[config.mk]
export PLATFORM = ihp-sg13g2
export DESIGN_NAME = bus_matrix_in_stage_flat
export DESIGN_NICKNAME = d
export VERILOG_FILES = /design/src/rtl/bus_matrix_in_stage_if.sv /design/src/rtl/bus_matrix_in_stage.sv /design/src/flat_wrapper.sv
export SDC_FILE = /design/constraint.sdc
export NUM_CORES = 1
export LEC_CHECK = 0
export BUFFER_PORTS_ARGS = -buffer_cell sg13g2_buf_2
export CORE_MARGIN = 24
export CORE_UTILIZATION = 54
export DETAILED_ROUTE_END_ITERATION = 8
export GPL_TIMING_DRIVEN = 0
export PLACE_DENSITY = 0.95
export SLEW_MARGIN = 40
export SYNTH_ARGS = -nofsm -noshare
export SYNTH_HDL_FRONTEND = slang
export SYNTH_SLANG_ARGS = --single-unit
[constraint.sdc]
create_clock -name HCLK -period 1.7 [get_ports HCLK]
set_clock_uncertainty 0.1 [all_clocks]
set_input_delay 0.085 -clock HCLK [delete_from_list [all_inputs] [get_ports HCLK]]
set_output_delay 0.085 -clock HCLK [all_outputs]
set_load 0.05 [all_outputs]
[src/rtl/bus_matrix_in_stage_if.sv]
// Bus bundle for one bus matrix input port: master-side AHB signals,
// decoder/slave-path feedback and the address phase sent to the output stages.
interface bus_matrix_in_stage_if #(
    parameter int ADDR_W = 32
);
    // master side
    logic              HSELS;
    logic [ADDR_W-1:0] HADDRS;
    logic [1:0]        HTRANSS;
    logic              HWRITES;
    logic [2:0]        HSIZES;
    logic [2:0]        HBURSTS;
    logic [3:0]        HPROTS;
    logic              HMASTLOCKS;
    logic              HREADYS;
    logic              HREADYOUTS;
    logic              HRESPS;
    // decoder / slave path
    logic              active_dec;
    logic              readyout_dec;
    logic              resp_dec;
    // towards arbiters and output stages
    logic              req_port;
    logic              sel_op;
    logic [ADDR_W-1:0] addr_op;
    logic [1:0]        trans_op;
    logic              write_op;
    logic [2:0]        size_op;
    logic [2:0]        burst_op;
    logic [3:0]        prot_op;
    logic              mastlock_op;

    modport slave (
        input  HSELS, HADDRS, HTRANSS, HWRITES, HSIZES, HBURSTS,
        input  HPROTS, HMASTLOCKS, HREADYS,
        input  active_dec, readyout_dec, resp_dec,
        output HREADYOUTS, HRESPS,
        output req_port, sel_op, addr_op, trans_op, write_op,
        output size_op, burst_op, prot_op, mastlock_op
    );

    modport master (
        output HSELS, HADDRS, HTRANSS, HWRITES, HSIZES, HBURSTS,
        output HPROTS, HMASTLOCKS, HREADYS,
        output active_dec, readyout_dec, resp_dec,
        input  HREADYOUTS, HRESPS,
        input  req_port, sel_op, addr_op, trans_op, write_op,
        input  size_op, burst_op, prot_op, mastlock_op
    );
endinterface

[src/rtl/bus_matrix_in_stage.sv]
// Input stage for one master port of the AHB bus matrix: holds an address
// phase the selected output port could not take, stalls the master until it
// is accepted, and drives the port request and the live/held address phase.
// Ports: HCLK, HRESETn (async, active-low); bus = slave view of the bundle.
module bus_matrix_in_stage #(
    parameter int ADDR_W = 32
) (
    input  logic                        HCLK,
    input  logic                        HRESETn,
    bus_matrix_in_stage_if.slave        bus
);

    typedef enum logic {
        IDLE = 1'b0,
        PEND = 1'b1
    } state_t;

    typedef struct packed {
        logic              sel;
        logic [ADDR_W-1:0] addr;
        logic [1:0]        trans;
        logic              write;
        logic [2:0]        size;
        logic [2:0]        burst;
        logic [3:0]        prot;
        logic              mastlock;
    } aphase_t;

    state_t  state;
    aphase_t held;
    aphase_t live;
    aphase_t cur;
    logic    pend_tran;
    logic    trans_req;

    assign pend_tran = (state == PEND);

    // NONSEQ/SEQ address phase completing at the master this cycle
    assign trans_req = bus.HSELS & bus.HTRANSS[1] & bus.HREADYS;

    assign live = '{
        sel:      bus.HSELS,
        addr:     bus.HADDRS,
        trans:    bus.HTRANSS,
        write:    bus.HWRITES,
        size:     bus.HSIZES,
        burst:    bus.HBURSTS,
        prot:     bus.HPROTS,
        mastlock: bus.HMASTLOCKS
    };

    always_ff @(posedge HCLK or negedge HRESETn) begin
        if (!HRESETn) begin
            state <= IDLE;
            held  <= '0;
        end else begin
            // Capture every completed phase while idle so the register
            // already holds the transfer when PEND is entered.
            if (state == IDLE && bus.HREADYS)
                held <= live;
            unique case (state)
                IDLE: if (trans_req && !bus.active_dec) state <= PEND;
                PEND: if (bus.active_dec)               state <= IDLE;
                default:                                state <= IDLE;
            endcase
        end
    end

    assign cur = pend_tran ? held : live;

    assign bus.sel_op      = cur.sel;
    assign bus.addr_op     = cur.addr;
    assign bus.trans_op    = cur.trans;
    assign bus.write_op    = cur.write;
    assign bus.size_op     = cur.size;
    assign bus.burst_op    = cur.burst;
    assign bus.prot_op     = cur.prot;
    assign bus.mastlock_op = cur.mastlock;

    // BUSY is forwarded on trans_op but never requests the port
    assign bus.req_port   = pend_tran | (bus.HSELS & bus.HTRANSS[1]);

    // Master's data phase is stalled until the held address is accepted
    assign bus.HREADYOUTS = pend_tran ? 1'b0 : bus.readyout_dec;
    assign bus.HRESPS     = pend_tran ? 1'b0 : bus.resp_dec;

endmodule

[src/flat_wrapper.sv]
// flat-port wrapper written by rule: the top's interface ports become plain ports
module bus_matrix_in_stage_flat 
#(
    parameter int ADDR_W = 32
)
  (HCLK, HRESETn, bus_HSELS, bus_HADDRS, bus_HTRANSS, bus_HWRITES, bus_HSIZES, bus_HBURSTS, bus_HPROTS, bus_HMASTLOCKS, bus_HREADYS, bus_active_dec, bus_readyout_dec, bus_resp_dec, bus_HREADYOUTS, bus_HRESPS, bus_req_port, bus_sel_op, bus_addr_op, bus_trans_op, bus_write_op, bus_size_op, bus_burst_op, bus_prot_op, bus_mastlock_op);
  bus_matrix_in_stage_if #(.ADDR_W(ADDR_W)) bus_i ();
  input  logic HCLK;
  input  logic HRESETn;
  input wire logic [$bits(bus_i.HSELS)-1:0] bus_HSELS;
  input wire logic [$bits(bus_i.HADDRS)-1:0] bus_HADDRS;
  input wire logic [$bits(bus_i.HTRANSS)-1:0] bus_HTRANSS;
  input wire logic [$bits(bus_i.HWRITES)-1:0] bus_HWRITES;
  input wire logic [$bits(bus_i.HSIZES)-1:0] bus_HSIZES;
  input wire logic [$bits(bus_i.HBURSTS)-1:0] bus_HBURSTS;
  input wire logic [$bits(bus_i.HPROTS)-1:0] bus_HPROTS;
  input wire logic [$bits(bus_i.HMASTLOCKS)-1:0] bus_HMASTLOCKS;
  input wire logic [$bits(bus_i.HREADYS)-1:0] bus_HREADYS;
  input wire logic [$bits(bus_i.active_dec)-1:0] bus_active_dec;
  input wire logic [$bits(bus_i.readyout_dec)-1:0] bus_readyout_dec;
  input wire logic [$bits(bus_i.resp_dec)-1:0] bus_resp_dec;
  output wire logic [$bits(bus_i.HREADYOUTS)-1:0] bus_HREADYOUTS;
  output wire logic [$bits(bus_i.HRESPS)-1:0] bus_HRESPS;
  output wire logic [$bits(bus_i.req_port)-1:0] bus_req_port;
  output wire logic [$bits(bus_i.sel_op)-1:0] bus_sel_op;
  output wire logic [$bits(bus_i.addr_op)-1:0] bus_addr_op;
  output wire logic [$bits(bus_i.trans_op)-1:0] bus_trans_op;
  output wire logic [$bits(bus_i.write_op)-1:0] bus_write_op;
  output wire logic [$bits(bus_i.size_op)-1:0] bus_size_op;
  output wire logic [$bits(bus_i.burst_op)-1:0] bus_burst_op;
  output wire logic [$bits(bus_i.prot_op)-1:0] bus_prot_op;
  output wire logic [$bits(bus_i.mastlock_op)-1:0] bus_mastlock_op;
  assign bus_i.HSELS = bus_HSELS;
  assign bus_i.HADDRS = bus_HADDRS;
  assign bus_i.HTRANSS = bus_HTRANSS;
  assign bus_i.HWRITES = bus_HWRITES;
  assign bus_i.HSIZES = bus_HSIZES;
  assign bus_i.HBURSTS = bus_HBURSTS;
  assign bus_i.HPROTS = bus_HPROTS;
  assign bus_i.HMASTLOCKS = bus_HMASTLOCKS;
  assign bus_i.HREADYS = bus_HREADYS;
  assign bus_i.active_dec = bus_active_dec;
  assign bus_i.readyout_dec = bus_readyout_dec;
  assign bus_i.resp_dec = bus_resp_dec;
  assign bus_HREADYOUTS = bus_i.HREADYOUTS;
  assign bus_HRESPS = bus_i.HRESPS;
  assign bus_req_port = bus_i.req_port;
  assign bus_sel_op = bus_i.sel_op;
  assign bus_addr_op = bus_i.addr_op;
  assign bus_trans_op = bus_i.trans_op;
  assign bus_write_op = bus_i.write_op;
  assign bus_size_op = bus_i.size_op;
  assign bus_burst_op = bus_i.burst_op;
  assign bus_prot_op = bus_i.prot_op;
  assign bus_mastlock_op = bus_i.mastlock_op;
  bus_matrix_in_stage #(.ADDR_W(ADDR_W)) u_core (.HCLK(HCLK), .HRESETn(HRESETn), .bus(bus_i));
endmodule
== Yosys cells after proc, flatten, opt, wreduce, memory -nomap -nowiden ==
Index checks and enable logic that the tools add are counted.
Cells by class
  bitwise gates (word level): 4
  muxes and demuxes: 6
  reduce and logical (&&, ||, !) cells: 3
Operators with widths (number)
  47-bit two-way mux: 1
  1-bit two-way mux: 4
  1-bit AND: 2
  1-bit logical AND: 2
  1-bit one-hot mux with 2 select lines: 1
  1-bit zero test: 1
  1-bit NOT: 1
  1-bit bitwise OR: 1
Storage, ports and cells
  logic and storage cells: 22
  flip-flop bits (word level): 48

== Longest topological paths before layout ==
Gate-level depths: netlist (run 1).
  word-level depth: 5
  mapped depth: 5

== Worst setup path after synthesis (run 1) ==
Ideal clock, no wire load.
  path kind: register to output
  start: register u_core.state, in the netlist u_core.pend_tran
  end: output bus_HREADYOUTS
  slack: 0.761 ns
  data required time: 1.515 ns
  stages on the path, launching flop included: 4
  arrival time: 0.754 ns
  cell sequence: dfrbpq_1 -> buf_4 -> buf_1 -> nor2b_1
On the way
  longest elaborated chain between the ends: 1
Ends and longest elaborated chain
  from (decl): RTL line bus_matrix_in_stage.sv:29  | state_t state;
  from (signal assigned): RTL line bus_matrix_in_stage.sv:54  | state <= IDLE;
  from (signal assigned): RTL line bus_matrix_in_stage.sv:62  | IDLE: if (trans_req && !bus.active_dec) state <= PEND;
  from (signal assigned): RTL line bus_matrix_in_stage.sv:63  | PEND: if (bus.active_dec) state <= IDLE;
  1-bit two-way mux: RTL line bus_matrix_in_stage.sv:84  | assign bus.HREADYOUTS = pend_tran ? 1'b0 : bus.readyout_dec;
  to (decl): RTL line flat_wrapper.sv:22  | output wire logic [$bits(bus_i.HREADYOUTS)-1:0] bus_HREADYOUTS;
No other way between the ends.

== Final worst setup path (run 1) ==
  start: register u_core.state, in the netlist u_core.pend_tran
  end: register u_core.held[21] in the netlist's numbering
On the way
  longest elaborated chain between the ends: 2
Ends and longest elaborated chain
  1-bit NOT: RTL line bus_matrix_in_stage.sv:59  | if (state == IDLE && bus.HREADYS)
  1-bit logical AND: RTL line bus_matrix_in_stage.sv:59
  to (signal assigned): RTL line bus_matrix_in_stage.sv:60  | held <= live;
  to (decl): RTL line bus_matrix_in_stage.sv:30  | aphase_t held;
No other way between the ends.
A chain may end at the register's enable or synchronous reset.

==> results of run 1 <==
[logic make-up (layout without fill, tap and decap cells)]
kind of cell    after synthesis  in the layout  synth area share [%]
flops                        48             48                  54.8
mux                          94             94                  39.8
simple gates                  4              4                 0.973
buf+inv                      12            191                  3.89
compound gates                2              2                 0.508
[cell usage in the layout (no fill, tap or decap), types with 2 or more instances in the layout]
cell and n:
dlygate4sd3_1 49, buf_4 10, mux2_1 94, buf_2 107
buf_8 4, nor2b_1 2, buf_1 20, dfrbpq_1 48
[worst max-delay path, cell delays in order (launching register included)]
cell and delay (ns):
dfrbpq_1 0.18, buf_4 0.10, nand2b_2 0.10, buf_8 0.08, buf_1 0.24, buf_8 0.15, buf_1 0.20, mux2_1 0.22
[cell type report]
class                      count  area [µm²]  area share, %
sequential                    48        2350           37.4
timing repair buffer         170        1860           29.7
clock buffer                   9         131           2.08
multi-input combinational    100        1770           28.2
buffer                        11         161           2.57
inverter                       1        5.44         0.0867
[final timing paths]
| kind | startpoint | end | slack [ns] | cells past startpoint |
|---|---|---|---|---|
| setup / recovery | u_core.pend_tran | u_core.held[21] | 0.21 | 7 |
| hold / removal | bus_HREADYS | u_core.held[0] | 0.09 | 4 |
| setup reg to reg | u_core.pend_tran | u_core.held[21] | 0.21 | 7 |
| hold reg to reg | u_core.held[6] | u_core.held[6] | 0.22 | 1 |
| max in group asynchronous | HRESETn | u_core.held[1] | 1.09 | 3 |
| min in group asynchronous | HRESETn | u_core.held[39] | 0.10 | 2 |
[metal layers]
layer	share of wire (%)	vias to the layer above
Metal5	0	-
Metal1	-	976
Metal2	53	942
Metal4	1.3	0
Metal3	45	31
[through the flow]
step | cells | utilization [%] | hold WS [ns]
after global placement | 262 | 70.6 | 0.101
after floorplan | 160 | - | 0.0377
after detailed placement | 281 | 72.5 | 0.101
after CTS | 339 | 85.1 | 0.0893
final | 339 | 85.1 | 0.0903
after global routing | 339 | 85.1 | 0.0741
[flip-flops by register name (all words and copies together) (netlist names)]
name,count
u_core.pend_tran,1
u_core.held,47
[power by group]
part	internal, mW	switching [mW]
Clock	0.194	0.237
Sequential	1.67	0.0475
Combinational	0.313	0.324
Total	2.18	0.608
==> flow_summary.json, run 1 <==
{
  "status": "finished clean",
  "drv_fanout": 0,
  "grt.busiest_layer": "Metal2",
  "die_h_um": 137,
  "wl_per_cell_um": 32.6,
  "grt_usage_pct": 7.93,
  "yosysTopAreaCell": "dfrbpq_1",
  "cts_max_level": 3,
  "netlist.area_leader.share_pct": 54.8,
  "metal2_usage_pct": 19.7,
  "yosys-top-cells-count": "mux2_1 (94), dfrbpq_1 (48), buf_2 (5)",
  "critPathLaunchType": "register",
  "postRouteAntennaNets": 0,
  "die_w_um": 137,
  "num_vias": 1949,
  "syn_area_per_cell_um2": 26.8,
  "period_minus_slack_ns": 1.49,
  "worstPathRequired_ns": 1.72,
  "cap_violations": 0,
  "overflow": 0,
  "dp_hpwl_um": 7960,
  "cts_buffers": 9,
  "worstMarginPinSlew_ns": 0.274,
  "grt_max_degree": 9,
  "hold_viol": 0,
  "netlist_instances": 160,
  "yosysUniqueCellTypes": 12,
  "port_buffers": 102,
  "cts_resized": 0,
  "finalSetupViolCount": 0,
  "yosys_warnings": 1,
  "worstPathArrival_ns": 1.51,
  "yosysMostFrequentCell": "mux2_1",
  "cts_tree": "done",
  "yosysSeqAreaShare_pct": 54.8,
  "crit_fanout": 8,
  "place.gp.congestion": 0.574,
  "pwr_density_cell_mw_per_mm2": 443,
  "drive_gt1_share_pct": 36.0,
  "rsz0062_at_grt": "no",
  "final_max_slew_viol_count": 0,
  "min_path_type": "in -> reg",
  "p_leak_nw": 137,
  "grt_pass1_vias": 2091,
  "synthTopCellsByArea": "dfrbpq_1 (55%), mux2_1 (40%), buf_8 (2.2%)",
  "clock.fmax_ghz": 0.671,
  "max_slew_margin_pct": 89.1,
  "end_kind": "register",
  "area_growth_pct": 46.5,
  "worstSkewPairLatency_ns": 0.23,
  "clk_path_buf_depth": 2,
  "grt_util_metal4_pct": 0,
  "antenna_cells": 0,
  "rows": 22,
  "cts-hold-fix-buffers": 49,
  "grt_pass1_wl_um": 16300,
  "taps": 0,
  "design.core.area_mm2": 0.00738,
  "wl_um": 11100,
  "ys_seq_elements": 48,
  "grt_antenna_before_repair": 0,
  "fin_area_mm2": 0.00628,
  "postCtsSetupRepairBufs": 0,
  "use_metal3_pct": 12.8,
  "routed_via_density": 5.75,
  "peakVddDrop_v": 0.00411,
  "drtIter0Drc": 125,
  "fillerInstances": 227,
  "period_share_pct": 87.7,
  "crit_type": "reg -> reg",
  "metal3_length_um": 5010,
  "power_mw": 2.78,
  "clock-root-buffer": "buf_4",
  "place_area_mm2": 0.00535,
  "drcViolationCount": 0,
  "firstDrtPassIters": 4,
  "initial_utilization_pct": 58.1,
  "dieArea_mm2": 0.0188,
  "metal2_length_um": 5910,
  "ios": 103,
  "ys.flop_type": "dfrbpq_1",
  "fin_setup_tns_ns": 0,
  "netlist_area_mm2": 0.00429,
  "cts.sinks": 48,
  "syn_nets": 213,
  "nets": 394,
  "wl_metal4_um": 145,
  "post-place-ws_ns": 0.186,
  "setup_ws_ns": 0.209,
  "path_clk_slew_ns": 0.05
}
No activity file was read; power rests on OpenSTA's default activity.
==> run 2, diff against run 1 <==
Settings changed: SETUP_SLACK_MARGIN set to 0.3.
==> run 2 against run 1 <==
Net effect:
- count of clock-buffer cells in the layout unchanged
- combinational power increased by 0.6%
- flip-flop and latch count unchanged
- critical path depth decreased by 2
- sequential share of layout area decreased by 0.086 points
- global-route usage increased by 0.088 points
- maximum frequency increased by 13%
- clock power decreased by 0.9%
- setup slack improved by 0.17 ns
- critical path type is now reg -> out
- highest routed layer unchanged
==> flow_summary.json, run 2 (synthesis results as in run 1) <==
{
  "finalSetupViolCount": 0,
  "wl_um": 11300,
  "clock-root-buffer": "buf_4",
  "worstMarginPinSlew_ns": 0.267,
  "period_share_pct": 77.9,
  "p_leak_nw": 137,
  "postCtsSetupRepairBufs": 0,
  "grt_pass1_vias": 2102,
  "place.gp.congestion": 0.574,
  "fin_setup_tns_ns": 0,
  "worstPathRequired_ns": 1.51,
  "seq_area_mm2": 0.00235,
  "status": "finished clean",
  "initial_utilization_pct": 58.1,
  "grt_max_degree": 9,
  "multi_input_area_mm2": 0.00177,
  "grt_pass1_wl_um": 16500,
  "path_clk_slew_ns": 0.05,
  "die_w_um": 137,
  "dieArea_mm2": 0.0188,
  "cap_violations": 0,
  "crit_type": "reg -> out",
  "post-place-cells": 281,
  "peakVddDrop_v": 0.00404,
  "reg2reg_slack_ns": 0.40,
  "hold_viol": 0,
  "setup_ws_ns": 0.377,
  "critPathLaunchType": "register",
  "crit_fanout": 8,
  "final_max_slew_viol_count": 0,
  "antenna_cells": 0,
  "cts_max_level": 3,
  "port_buffers": 102,
  "worstPathArrival_ns": 1.14,
  "power_mw": 2.79,
  "drive_gt1_share_pct": 38.3,
  "most-common-layout-cells": "buf_2 (115), mux2_1 (94), dlygate4sd3_1 (49), dfrbpq_1 (48), buf_1 (12)",
  "rsz0062_at_grt": "no",
  "post-place-ws_ns": 0.186,
  "worstSkewPairLatency_ns": 0.23,
  "nets": 394,
  "drtIter0Drc": 146,
  "firstDrtPassIters": 4,
  "num_vias": 1946,
  "cts_tree": "done",
  "grt_usage_pct": 8.02,
  "drv_fanout": 0,
  "fillerInstances": 224,
  "postRouteAntennaNets": 0,
  "metal2_length_um": 6110,
  "min_path_type": "in -> async",
  "wl_metal4_um": 105,
  "max_slew_margin_pct": 89.4,
  "metal3_length_um": 5090,
  "largest_reg_flops": 47,
  "drcViolationCount": 0,
  "regMostFlops": "u_core.held",
  "rows": 22,
  "pwr_density_cell_mw_per_mm2": 442,
  "dp_hpwl_um": 7960,
  "clk_path_buf_depth": 2,
  "end_kind": "output port",
  "clock.fmax_ghz": 0.756,
  "routed_via_density": 5.74,
  "wl_per_cell_um": 33.3,
  "grt_antenna_before_repair": 0,
  "design.core.area_mm2": 0.00738,
  "stdcell_count": 339,
  "die_h_um": 137,
  "cts_buffers": 9,
  "area_growth_pct": 46.8,
  "taps": 0,
  "period_minus_slack_ns": 1.32,
  "cts.sinks": 48,
  "overflow": 0,
  "ios": 103,
  "holdWs_ns": 0.0959,
  "final_common_cell": "buf_2"
}
-- run 2: layer usage --
layer	share of wire, %	GRT usage, %	vias up
Metal1	-	-	976
Metal2	54	20.0	951
Metal3	45	12.8	19
Metal4	0.93	0	0
Metal5	0	0	-
-- run 2: worst paths after layout --
check / end / start / cells past startpoint
min reg2reg: u_core.held[6] / u_core.held[6] / 1
max in group asynchronous: u_core.held[5] / HRESETn / 3
max reg2reg: u_core.held[21] / u_core.pend_tran / 7
min: u_core.held[39] / HRESETn / 2
min in group HCLK: u_core.held[0] / bus_HREADYS / 4
max: bus_addr_op[12] / u_core.pend_tran / 5
-- run 2: timing repair --
item / 4_1_cts / 5_1_grt
gates cloned: 0 / 0
endpoints found under the hold margin: 48 / 0
hold buffers: 49 / 0
pin swaps: 0 / 0
setup endpoints to repair: 20 / 32
resized for setup: 4 / 4
-- run 2: stage by stage --
stage               instance area [µm²]  utilization, %
finish                             6300            85.3
floorplan                          4290               -
global placement                   5210            70.6
global route                       6300            85.3
detailed placement                 5350            72.5
CTS                                6290            85.2
-- run 2: cell type report --
class                   instances  share of cell area, %
flip-flops and latches         48                   37.3
repair buffers                170                   29.8
multi-input cells             100                   28.1
plain buffers                  11                   2.56
clock buffers                   9                   2.07
inverters                       1                 0.0865
-- run 2: worst max-delay path, stage by stage (launching register included) --
cell and delay (ns):
dfrbpq_1 0.18, buf_4 0.10, buf_2 0.10, buf_2 0.17, mux2_1 0.21, buf_2 0.15
-- run 2: report_power, final --
group	internal [mW]	switching, mW
sequential	1.67	0.0486
clock	0.195	0.233
combinational	0.314	0.326
